### src/rtl/link_sync_ctrl_pkg.sv
// Shared PHY link definitions: comma symbol, link state encoding and a
// saturating 8-bit increment used by the link counters.
package link_sync_ctrl_pkg;

  localparam logic [7:0] COM_SYMBOL = 8'hBC;

  typedef enum logic [1:0] {
    ST_DOWN    = 2'd0,
    ST_TRAIN   = 2'd1,
    ST_UP      = 2'd2,
    ST_RECOVER = 2'd3
  } link_state_e;

  function automatic logic [7:0] sat_inc8(input logic [7:0] v);
    return (v == 8'hFF) ? v : v + 8'd1;
  endfunction

endpackage

### src/rtl/link_sync_ctrl_com_run_counter.sv
// Saturating run length of consecutive received COM bytes, with a synchronous
// clear and a flag that is high once the run has reached THRESH.
module com_run_counter
  import link_sync_ctrl_pkg::*;
#(
  parameter int unsigned THRESH = 4
) (
  input  logic       i_clk,
  input  logic       i_rst_n,
  input  logic       i_clear,
  input  logic       i_byte_vld,
  input  logic [7:0] i_byte,
  output logic       o_at_thresh
);

  localparam logic [7:0] THRESH_W = 8'(THRESH);

  logic [7:0] r_run;

  // Idle cycles (no valid byte) neither extend nor break the run.
  always_ff @(posedge i_clk or negedge i_rst_n) begin
    if (!i_rst_n) begin
      r_run <= 8'd0;
    end else if (i_clear) begin
      r_run <= 8'd0;
    end else if (i_byte_vld) begin
      r_run <= (i_byte == COM_SYMBOL) ? sat_inc8(r_run) : 8'd0;
    end
  end

  assign o_at_thresh = (r_run >= THRESH_W);

endmodule

### src/rtl/link_sync_ctrl.sv
// Link sequencer: trains with COM symbols until both directions align, then
// muxes upstream bytes with COM idle fill and forwards non-COM receive bytes.
module link_sync_ctrl
  import link_sync_ctrl_pkg::*;
#(
  parameter int unsigned LOCK_COUNT      = 4,
  parameter int unsigned TRAIN_TX        = 8,
  parameter int unsigned MAX_GAP         = 64,
  parameter int unsigned RECOVER_TIMEOUT = 128
) (
  input  logic       clk_4f,
  input  logic       reset,
  input  logic       rx_active,
  input  logic       rx_valid,
  input  logic [7:0] rx_data,
  input  logic       tx_req_valid,
  input  logic [7:0] tx_req_data,
  output logic       tx_req_ready,
  output logic       tx_valid,
  output logic [7:0] tx_data,
  output logic       rx_out_valid,
  output logic [7:0] rx_out_data,
  output logic       link_up,
  output logic [1:0] link_state,
  output logic [7:0] err_count
);

  localparam logic [7:0] TRAIN_TX_W = 8'(TRAIN_TX);
  localparam logic [7:0] MAX_GAP_W  = 8'(MAX_GAP);
  localparam logic [7:0] REC_TO_W   = 8'(RECOVER_TIMEOUT);

  link_state_e r_state;
  link_state_e w_state_nxt;
  logic [7:0]  r_tx_com_cnt;
  logic [7:0]  r_gap_cnt;
  logic [7:0]  r_rec_cnt;
  logic [7:0]  r_err_count;
  logic        r_tx_req_ready;
  logic        r_link_up;
  logic        r_tx_valid;
  logic [7:0]  r_tx_data;
  logic        r_rx_out_valid;
  logic [7:0]  r_rx_out_data;

  logic        w_rx_com;
  logic        w_rx_lock;
  logic        w_run_clear;
  logic        w_accept;
  logic [7:0]  w_gap_inc;
  logic [7:0]  w_rec_inc;
  logic        w_gap_hit;
  logic        w_rec_hit;
  logic        w_tx_train_done;
  logic        w_tx_valid_nxt;
  logic [7:0]  w_tx_data_nxt;
  logic        w_rx_fwd;

  assign w_rx_com        = rx_valid && (rx_data == COM_SYMBOL);
  assign w_accept        = tx_req_valid && r_tx_req_ready;
  assign w_gap_inc       = sat_inc8(r_gap_cnt);
  assign w_gap_hit       = !w_rx_com && (w_gap_inc >= MAX_GAP_W);
  assign w_rec_inc       = sat_inc8(r_rec_cnt);
  assign w_rec_hit       = (w_rec_inc >= REC_TO_W);
  assign w_tx_train_done = (r_tx_com_cnt >= TRAIN_TX_W);
  // Holding the run clear outside TRAIN/RECOVER makes it start from zero on entry.
  assign w_run_clear     = (r_state == ST_DOWN) || (r_state == ST_UP);

  com_run_counter #(
    .THRESH (LOCK_COUNT)
  ) u_rx_run (
    .i_clk       (clk_4f),
    .i_rst_n     (reset),
    .i_clear     (w_run_clear),
    .i_byte_vld  (rx_valid),
    .i_byte      (rx_data),
    .o_at_thresh (w_rx_lock)
  );

  always_comb begin
    w_state_nxt    = r_state;
    w_tx_valid_nxt = 1'b0;
    w_tx_data_nxt  = 8'h00;
    w_rx_fwd       = 1'b0;
    case (r_state)
      ST_DOWN: begin
        if (rx_active) w_state_nxt = ST_TRAIN;
      end
      ST_TRAIN: begin
        w_tx_valid_nxt = 1'b1;
        w_tx_data_nxt  = COM_SYMBOL;
        if (w_tx_train_done && w_rx_lock) w_state_nxt = ST_UP;
      end
      ST_UP: begin
        w_tx_valid_nxt = 1'b1;
        w_tx_data_nxt  = w_accept ? tx_req_data : COM_SYMBOL;
        w_rx_fwd       = rx_valid && !w_rx_com;
        if (w_gap_hit) w_state_nxt = ST_RECOVER;
      end
      ST_RECOVER: begin
        w_tx_valid_nxt = 1'b1;
        w_tx_data_nxt  = COM_SYMBOL;
        if (w_rx_lock)      w_state_nxt = ST_UP;
        else if (w_rec_hit) w_state_nxt = ST_DOWN;
      end
      default: w_state_nxt = ST_DOWN;
    endcase
    // Losing the receive path overrides every other transition.
    if ((r_state != ST_DOWN) && !rx_active) w_state_nxt = ST_DOWN;
  end

  always_ff @(posedge clk_4f or negedge reset) begin
    if (!reset) begin
      r_state        <= ST_DOWN;
      r_tx_com_cnt   <= 8'd0;
      r_gap_cnt      <= 8'd0;
      r_rec_cnt      <= 8'd0;
      r_err_count    <= 8'd0;
      r_tx_req_ready <= 1'b0;
      r_link_up      <= 1'b0;
    end else begin
      r_state        <= w_state_nxt;
      r_tx_req_ready <= (w_state_nxt == ST_UP);
      r_link_up      <= (w_state_nxt == ST_UP);

      if (r_state == ST_DOWN)       r_tx_com_cnt <= 8'd0;
      else if (r_state == ST_TRAIN) r_tx_com_cnt <= sat_inc8(r_tx_com_cnt);

      if (r_state != ST_UP) r_gap_cnt <= 8'd0;
      else                  r_gap_cnt <= w_rx_com ? 8'd0 : w_gap_inc;

      if (r_state != ST_RECOVER) r_rec_cnt <= 8'd0;
      else                       r_rec_cnt <= w_rec_inc;

      if ((r_state == ST_UP) && (w_state_nxt == ST_RECOVER))
        r_err_count <= sat_inc8(r_err_count);
    end
  end

  // Lane outputs follow the present state one cycle later, so a byte accepted
  // or received in the last UP cycle still leaves on the next cycle.
  always_ff @(posedge clk_4f or negedge reset) begin
    if (!reset) begin
      r_tx_valid     <= 1'b0;
      r_tx_data      <= 8'h00;
      r_rx_out_valid <= 1'b0;
      r_rx_out_data  <= 8'h00;
    end else begin
      r_tx_valid     <= w_tx_valid_nxt;
      r_tx_data      <= w_tx_data_nxt;
      r_rx_out_valid <= w_rx_fwd;
      if (w_rx_fwd) r_rx_out_data <= rx_data;
    end
  end

  assign tx_req_ready = r_tx_req_ready;
  assign link_up      = r_link_up;
  assign link_state   = r_state;
  assign err_count    = r_err_count;
  assign tx_valid     = r_tx_valid;
  assign tx_data      = r_tx_data;
  assign rx_out_valid = r_rx_out_valid;
  assign rx_out_data  = r_rx_out_data;

endmodule
### config.mk
export PLATFORM = asap7
export DESIGN_NAME = link_sync_ctrl
export DESIGN_NICKNAME = d
export VERILOG_FILES = /design/src/rtl/link_sync_ctrl_pkg.sv /design/src/rtl/link_sync_ctrl_com_run_counter.sv /design/src/rtl/link_sync_ctrl.sv
export SDC_FILE = /design/constraint.sdc
export NUM_CORES = 1
export LEC_CHECK = 0
export BUFFER_PORTS_ARGS = -buffer_cell BUFx2_ASAP7_75t_R
export CORE_ASPECT_RATIO = 2
export CORE_MARGIN = 2.5
export CORE_UTILIZATION = 35
export CORNER = WC
export CTS_BUF_LIST = BUFx4_ASAP7_75t_R BUFx8_ASAP7_75t_R
export DETAILED_ROUTE_END_ITERATION = 10
export GPL_TIMING_DRIVEN = 0
export PLACE_DENSITY = 0.63
export REMOVE_ABC_BUFFERS = 1
export SLEW_MARGIN = 15
export SYNTH_ARGS = -nofsm -noshare
export SYNTH_HDL_FRONTEND = slang
export SYNTH_HIERARCHICAL = 1
export SYNTH_MINIMUM_KEEP_SIZE = 0
export SYNTH_SLANG_ARGS = --single-unit
### constraint.sdc
# times in ps, capacitances in fF
create_clock -name clk_4f -period 1205 [get_ports clk_4f]
set_input_delay 60.25 -clock clk_4f [delete_from_list [all_inputs] [get_ports clk_4f]]
set_output_delay 60.25 -clock clk_4f [all_outputs]
set_load 0.5 [all_outputs]
==> reports/metrics.cfg, run 1 <==
[status]
outcome=complete, no violations

[route]
drt-initial-drc-count=68
dr.pass1.iters=2
m4_length_um=56
ant_nets=0
wl_m2_um=275
wire_per_inst_um=1.67
wl_m3_um=509
drc=0
wl_um=903
vias=3022
viasPerCell=5.59
top_layer=M5

[setup_path]
worstSetupPathType=register to register
path_max_fanout=18
start_kind=register
crit_chain=INVx2, AND2x2, OA21x2, AO21x1, AND5x1, XNOR2x1
r2r-end=err_count[3]
critPathMaxStageDelay_ps=148
rr_worst_depth=6
rr_startpoint=link_state[1]
crit_required_ps=1262
r2r_slack_ps=649
crit_buf_inv=1
crit_family=compound AO/OA/AOI/OAI gates
slowest_stage=DFFASRHQNx1
cp-endpoint=err_count[3]
startpoint=link_state[1]
cp.arrival_ps=613
endpoint_kind=register
cp_num_cells=6

[power_and_ir_drop]
p_leak_nw=566
power_density_mw_per_mm2=1250
ir_worst_vdd_v=0.000391

[placed_design]
io_buffers=50
hpwl_um=711
dp_cells=515
gp_congestion=0.510

[synthesis]
avgSynthCellArea_um2=0.150
netlist_area_um2=45.3
ys_ff_latch=61
ys_seq_area_frac=0.510
yosys_warnings=33
syn_inst=302
ys_async_sr_fraction=1.00
ys_types=35
synth_flop_cell=DFFASRHQNx1

[timing]
setup_viol=0
maxSlewHeadroom=0.434
report.final.slew_viol_count=0
finalHoldViolations=0
timing.fmax_ghz=1.80
setup_tns_ps=0
finClkSkew_ps=6.18
finalCritPeriodShare=0.461
min_period_ps=556
worst_pin_slew_ps=181
rsz0062_at_grt=no

[floorplan]
ios=51
dieHeight_um=21.1
num_rows=58
core-area_um2=125
die-area_um2=275
die_x_um=13.0
start_util=0.362

[clock_network]
cts_sinks=61
cts_hold_buf=6
clk_pin_slew_ps=32
htree_levels=3
cts_tree=built
postCtsSetupBuffers=0
clk_path_buf_depth=2
worstSkewPairLatency_ps=89
root_buffer=BUFx4
cts_made_buffers=9
ctsResizeCount=0

[final_layout]
layout.nets=442
diodes=0
syn_to_final_growth_pct=25.4
final_cell_mix=61 x DFFASRHQNx1, 61 x TIEHIx1, 60 x BUFx2
fillCellCount=675
final_cells=541
layout-drive-gt1-share=0.311
finish.utilization=0.454

[run]
maxCapViolations=0

[grt]
overflow=0
grt_use_total=0.0409
grt_max_degree=25
grt_first_pass_wirelength_um=1440
grt_pass1_vias=2942

[worst_hold_path]
hp-class=primary input to register

==> synthesized netlist by cell type, types with 2 or more instances <==
cell type | number | share of area
AO21x1 | 17 | 0.033
NAND3x1 | 2 | 0.0071
OA211x2 | 7 | 0.018
AND4x1 | 3 | 0.0068
AOI21x1 | 5 | 0.013
INVx1 | 46 | 0.044
BUFx2 | 12 | 0.019
OR3x1 | 15 | 0.029
DFFASRHQNx1 | 61 | 0.51
OR4x2 | 3 | 0.0077
OAI21x1 | 9 | 0.023
AND4x2 | 3 | 0.0077
NOR3x1 | 2 | 0.0071
OA21x2 | 14 | 0.032
OR5x1 | 3 | 0.0077
AND2x2 | 10 | 0.019
AND3x1 | 22 | 0.042
AOI211x1 | 4 | 0.015
NAND2x1 | 15 | 0.029
XNOR2x1 | 7 | 0.027
TIEHIx1 | 2 | 0.0019
XOR2x2 | 6 | 0.021
OR4x1 | 7 | 0.016
INVx2 | 2 | 0.0026
OR2x2 | 4 | 0.0077
NOR2x1 | 12 | 0.023
==> how the worst min path moves through the flow <==
stage	slack, ps	depth (start not counted)	from	end
after CTS	0.3	2	tx_req_data[4]	tx_data[4]
after floorplan	32	0	reset	err_count[0]
after detailed placement	73	1	reset	rx_out_data[5]
final	18	3	tx_req_data[6]	tx_data[6]
after global routing	11	3	tx_req_data[1]	tx_data[1]
after global placement	87	1	err_count[7]	err_count[7]
==> state kept, by name (all words and copies together) (netlist names), 2 cells and up <==
name            flops
err_count           8
r_gap_cnt           8
r_rec_cnt           8
r_tx_com_cnt        8
rx_out_data         8
tx_data             8
u_rx_run/r_run      8
link_state          2
==> tightest hold or removal path, stage by stage <==
cell and delay [ps]:
BUFx2 23, BUFx2 26, AND3x1 21
==> cells by family after synthesis <==
kind of cell,after synthesis,synth area share
AOI/OAI and AO/OA,59,0.147
xor gates and xnor gates,14,0.0518
buffers and inverters,62,0.0714
DFF,61,0.510
other,2,0.00193
and+or+nand+nor,104,0.218
==> report_power, final <==
group / total (mW) / leakage [nW] / internal (mW) / switching (mW)
Clock: 0.0344 / 28.3 / 0.0178 / 0.0166
Sequential: 0.0297 / 124 / 0.0290 / 0.000522
Combinational: 0.00670 / 413 / 0.00246 / 0.00383
Total: 0.0708 / 566 / 0.0493 / 0.0209
==> through the flow <==
| stage | area [um2] | setup slack [ps] | hold WS, ps | power, mW |
|---|---|---|---|---|
| 2_1_floorplan | 46.8 | 690 | 32.0 | 0.0334 |
| 4_1_cts | 56.5 | 645 | 0.305 | 0.0712 |
| 3_3_place_gp | 53.8 | 651 | 87.3 | 0.0362 |
| 5_1_grt | 56.8 | 624 | 10.6 | 0.0735 |
| 3_5_place_dp | 54.4 | 648 | 72.9 | 0.0367 |
| 6_report | 56.8 | 649 | 17.5 | 0.0708 |
==> routing by layer <==
layer | vias to the layer above | track usage
M1 | 1167 | -
M2 | 1703 | 0.0685
M3 | 105 | 0.0905
M4 | 47 | 0.0160
M5 | 0 | 0.0230
M6 | 0 | 0
M7 | - | 0
==> area by class of cell <==
class	count	area, um2	share of cell area
Clock buffer	12	1.44	0.0254
Clock inverter	3	0.233	0.00410
Inverter	48	2.13	0.0374
Multi-Input combinational cell	177	18.9	0.332
Sequential cell	61	23.1	0.407
Tap cell	116	3.38	0.0595
Tie cell	61	2.67	0.0469
Timing Repair Buffer	63	4.99	0.0877
Power figures use the tool's default switching activity.
==> run 2, diff against run 1 <==
clock period = 520 ps   (was 1205 ps; I/O delays follow)
==> run 2 against run 1 <==
Setup slack worse by 630 ps. Final cell count is 5.4% higher. Sequential power is 130% higher. Die area stayed put. First-iteration DRC count is 12% lower. Global-route usage is 0.11 points higher. Critical path type unchanged. Critical endpoint unchanged.
==> reports/metrics.cfg, run 2 (synthesis gave the netlist of run 1 again) <==
[timing]
rsz0062_at_grt=no
timing.fmax_ghz=1.98  ; +10%
setup_viol=0  ; unchanged
min_period_ps=505  ; -51.0 ps
maxSlewHeadroom=0.559  ; +0.125
finClkSkew_ps=6.17  ; -0.00987 ps
worst_pin_slew_ps=141  ; -39.9 ps
finalCritPeriodShare=0.971  ; +0.510
worst_slack_ps=14.9  ; -634 ps
report.final.slew_viol_count=0  ; unchanged
finalHoldViolations=0  ; unchanged
setup_tns_ps=0  ; unchanged

[power_and_ir_drop]
power.total_mw=0.165  ; +130%
power_density_mw_per_mm2=2800  ; +130%
p_leak_nw=602  ; +6.4%
ir_worst_vdd_v=0.000904  ; +130%

[final_layout]
final_cell_mix=87 x BUFx2, 61 x DFFASRHQNx1, 61 x TIEHIx1
syn_to_final_growth_pct=30.2
layout.nets=471  ; +6.6%
multi_input_area_um2=18.9  ; about the same
diodes=0  ; unchanged
layout-drive-gt1-share=0.357  ; +0.0462
seqCellArea_um2=23.1  ; unchanged
final_common_cell=BUFx2
fillCellCount=674  ; -0.15%

[floorplan]
ios=51  ; unchanged
die-area_um2=275  ; unchanged
num_rows=58  ; unchanged
dieHeight_um=21.1  ; unchanged
die_x_um=13.0  ; unchanged
core-area_um2=125  ; unchanged
start_util=0.362  ; unchanged

[route]
drt-initial-drc-count=60  ; -12%
viasPerCell=5.50  ; -1.6%
dr.pass1.iters=3  ; +1
wl_um=924  ; +2.3%
ant_nets=0  ; unchanged
vias=3134  ; +3.7%
drc=0  ; unchanged
wire_per_inst_um=1.62  ; -2.9%

[setup_path]
crit_required_ps=577  ; -685 ps
endpoint_kind=register
path_max_fanout=9  ; -9
cp.arrival_ps=562  ; -51 ps
start_kind=register
worstSetupPathType=register to register

[clock_network]
clk_path_buf_depth=2  ; unchanged
cts_made_buffers=9  ; unchanged
cts_tree=built
htree_levels=3  ; unchanged
worstSkewPairLatency_ps=89  ; about the same
clk_pin_slew_ps=32  ; about the same
root_buffer=BUFx4
cts_sinks=61  ; unchanged

[grt]
grt_first_pass_wirelength_um=1490  ; +3.5%
overflow=0  ; unchanged
grt_max_degree=25  ; unchanged
grt_use_total=0.0420  ; +0.00112
grt_pass1_vias=3099  ; +5.3%

[placed_design]
hpwl_um=711  ; unchanged
io_buffers=50  ; unchanged
post-place-ws_ps=-37.2  ; -685 ps
gp_congestion=0.510  ; unchanged

[run]
maxCapViolations=0  ; unchanged

[status]
outcome=complete, no violations

[worst_hold_path]
hp-class=primary input to asynchronous set/reset pin

==> run 2: path summary, 6_finish.rpt <==
check | from | end | slack (ps) | cells after the start
worst max-delay path | u_rx_run/r_run[5] | err_count[3] | 15 | 9
min in group clk_4f | rx_valid | rx_out_data[0] | 9 | 3
max in group asynchronous | reset | u_rx_run/r_run[0] | 454 | 4
worst max register to register | u_rx_run/r_run[5] | err_count[3] | 15 | 9
worst min-delay path | reset | err_count[5] | 9 | 4
worst min register to register | err_count[7] | err_count[7] | 87 | 1
==> run 2: layer usage <==
metal | vias to the layer above | global-route usage | wire length [um]
M1 | 1225 | - | -
M2 | 1751 | 0.0701 | 281
M3 | 114 | 0.0943 | 525
M4 | 44 | 0.0163 | 58
M5 | 0 | 0.0223 | 58
M6 | 0 | 0 | 0
M7 | - | 0 | 0
==> run 2: layout make-up <==
class | count | area share
multi-input cells | 177 | 0.320
clock buffers | 12 | 0.0245
inverters | 48 | 0.0361
clock inverters | 3 | 0.00395
well taps | 116 | 0.0573
tie cells | 61 | 0.0452
repair buffers | 92 | 0.121
flip-flops and latches | 61 | 0.392
==> run 2: timing repair <==
item / CTS / global route
pin swaps: 0 / 0
gates resized for setup: 1 / 0
setup endpoints to repair: 7 / 4
hold endpoints to repair: 81 / 0
setup buffers: 5 / 3
hold buffers: 32 / 0
==> run 2: through the flow <==
| step | utilization | instances | hold WS, ps | cell area [um2] |
|---|---|---|---|---|
| after floorplan | - | 347 | -2.25 | 46.8 |
| after global placement | 0.430 | 513 | 53.6 | 53.8 |
| after detailed placement | 0.434 | 515 | 38.7 | 54.4 |
| after CTS | 0.470 | 567 | 5.23 | 58.8 |
| after global routing | 0.471 | 570 | 3.08 | 59.0 |
| final | 0.471 | 570 | 8.90 | 59.0 |
==> run 2: critical path, stage by stage, from the launching register on <==
cell	delay [ps]
DFFASRHQNx1	101
AND4x1	52
AND3x1	37
INVx1	19
OR3x1	51
NOR2x1	20
AO211x2	40
AO21x2	43
AND5x1	74
XNOR2x1	36
==> run 2: report_power, final <==
part	internal (mW)	switching, mW	total (mW)
combinational	0.00723	0.00975	0.0174
clock	0.0413	0.0384	0.0797
sequential	0.0672	0.000837	0.0682
total	0.116	0.0490	0.165
==> run 3, diff against run 2 <==
clock period = 650 ps   (was 520 ps; I/O delays follow)
==> run 3 against run 2 <==
Power shrank 20%. Critical endpoint unchanged. Sequential cell count did not move. Clock skew fell by 0.074 ps. Sequential power is 20% lower. Setup slack improved by 79 ps. Combinational power is 22% lower.
==> reports/metrics.cfg, run 3 (synthesis gave the netlist of run 1 again) <==
[power_and_ir_drop]
power_density_mw_per_mm2=2260  ; -19%
ir_worst_vdd_v=0.000715  ; -21%
power.total_mw=0.132  ; -20%
p_leak_nw=590  ; -2.1%

[floorplan]
ios=51  ; unchanged
die-area_um2=275  ; unchanged
start_util=0.362  ; unchanged
core-area_um2=125  ; unchanged
dieHeight_um=21.1  ; unchanged
die_x_um=13.0  ; unchanged
num_rows=58  ; unchanged

[setup_path]
endpoint_kind=register
worstSetupPathType=register to register
rr_worst_depth=6  ; -3
path_max_fanout=18  ; +9
start_kind=register
r2r-end=err_count[3]
startpoint=link_state[1]
cp.arrival_ps=613  ; +51 ps
critPathMaxStageDelay_ps=148  ; +47 ps
crit_chain=INVx2, AND2x2, OA21x2, AO21x1, AND5x1, XNOR2x1
crit_required_ps=707  ; +130 ps
cp-endpoint=err_count[3]
rr_startpoint=link_state[1]
slowest_stage=DFFASRHQNx1
r2r_slack_ps=94  ; +79 ps

[final_layout]
fillCellCount=673  ; -0.15%
finish.utilization=0.466  ; -0.00501
final_common_cell=BUFx2
final_cell_mix=81 x BUFx2, 61 x DFFASRHQNx1, 61 x TIEHIx1
diodes=0  ; unchanged
layout.nets=463  ; -1.7%
syn_to_final_growth_pct=28.8
layout-drive-gt1-share=0.343  ; -0.0138

[route]
vias=3089  ; -1.4%
drc=0  ; unchanged
wire_per_inst_um=1.62  ; +0.22%
m4_length_um=61  ; +5.2%
viasPerCell=5.50  ; about the same
wl_m3_um=517  ; -1.5%
wl_m2_um=274  ; -2.5%
wl_um=913  ; -1.2%
dr.pass1.iters=3  ; unchanged
drt-initial-drc-count=68  ; +13%
ant_nets=0  ; unchanged

[timing]
report.final.slew_viol_count=0  ; unchanged
timing.fmax_ghz=1.80  ; -9.1%
setup_tns_ps=0  ; unchanged
worst_pin_slew_ps=179  ; +37.4 ps
finalCritPeriodShare=0.855  ; -0.116
finClkSkew_ps=6.09  ; -0.0742 ps
worst_slack_ps=94.3  ; +79.3 ps
setup_viol=0  ; unchanged
finalHoldViolations=0  ; unchanged
rsz0062_at_grt=no
min_period_ps=556  ; +50.7 ps
maxSlewHeadroom=0.442  ; -0.117

[clock_network]
clk_pin_slew_ps=32  ; about the same
clk_path_buf_depth=2  ; unchanged
postCtsSetupBuffers=0  ; -5
worstSkewPairLatency_ps=89  ; about the same
htree_levels=3  ; unchanged
ctsResizeCount=0  ; -1
cts_sinks=61  ; unchanged
cts_made_buffers=9  ; unchanged
cts_tree=built
root_buffer=BUFx4

[grt]
overflow=0  ; unchanged
grt_use_total=0.0414  ; -0.000596
grt_pass1_vias=3051  ; -1.5%
grt_first_pass_wirelength_um=1460  ; -1.5%
grt_max_degree=25  ; unchanged

[status]
outcome=complete, no violations

[placed_design]
post-place-ws_ps=92.8  ; +130 ps
gp_congestion=0.510  ; unchanged
hpwl_um=711  ; unchanged
io_buffers=50  ; unchanged

[run]
maxCapViolations=0  ; unchanged

[worst_hold_path]
hp-class=primary input to register

run 3: cell count changes in the layout (fill, tap and decap cells not counted):
cell | previous run | this run
BUFx2 | 87 | 81
AO21x2 | 1 | 0
AO21x1 | 16 | 17
BUFx3 | 3 | 1
run 3: critical path, delay by kind of cell, from the launching register on:
family / cells / cell delay, ps
and+or+nand+nor: 2 / 134
xor gates and xnor gates: 1 / 36
AOI/OAI and AO/OA: 2 / 158
DFF: 1 / 148
buffers and inverters: 1 / 43
run 3: per-stage QoR:
step                      area [um2]  std cells  hold WS (ps)
final                           58.4        562          15.4
after global routing            58.4        562          9.58
after global placement          53.8        513          60.1
after floorplan                 46.8        347          4.25
after CTS                       58.2        559         0.179
after detailed placement        54.4        515          45.2
run 3: cell type report:
type / instances / area (um2) / area share
Sequential cell: 61 / 23.1 / 0.396
Multi-Input combinational cell: 177 / 18.9 / 0.323
Timing Repair Buffer: 84 / 6.52 / 0.112
Tap cell: 116 / 3.38 / 0.0579
Tie cell: 61 / 2.67 / 0.0457
Inverter: 48 / 2.13 / 0.0365
Clock buffer: 12 / 1.44 / 0.0247
Clock inverter: 3 / 0.233 / 0.00400
run 3: repair_timing:
item                                    CTS  global route
endpoints found under the setup margin    0             0
endpoints found under the hold margin    55             3
hold buffers                             29             3
run 3: worst min-delay path by stage:
stage / slack, ps / cells past startpoint / from / endpoint
after global placement: 60 / 2 / tx_req_data[1] / tx_data[1]
after detailed placement: 45 / 1 / reset / rx_out_data[5]
final: 15 / 3 / rx_valid / rx_out_data[0]
after floorplan: 4 / 0 / reset / err_count[0]
after CTS: 0.2 / 3 / tx_req_data[3] / tx_data[3]
after global routing: 10 / 4 / reset / err_count[5]
run 3: layer usage:
metal,global-route usage,share of wire,up-vias
M3,0.0927,0.57,119
M1,-,-,1209
M5,0.0223,0.065,0
M6,0,0,0
M4,0.0163,0.067,46
M7,0,0,-
M2,0.0691,0.30,1715
run 3: where the power goes:
group / leakage [nW] / internal, mW / switching, mW
Combinational: 437 / 0.00562 / 0.00745
Clock: 28.3 / 0.0330 / 0.0307
Sequential: 124 / 0.0538 / 0.000962
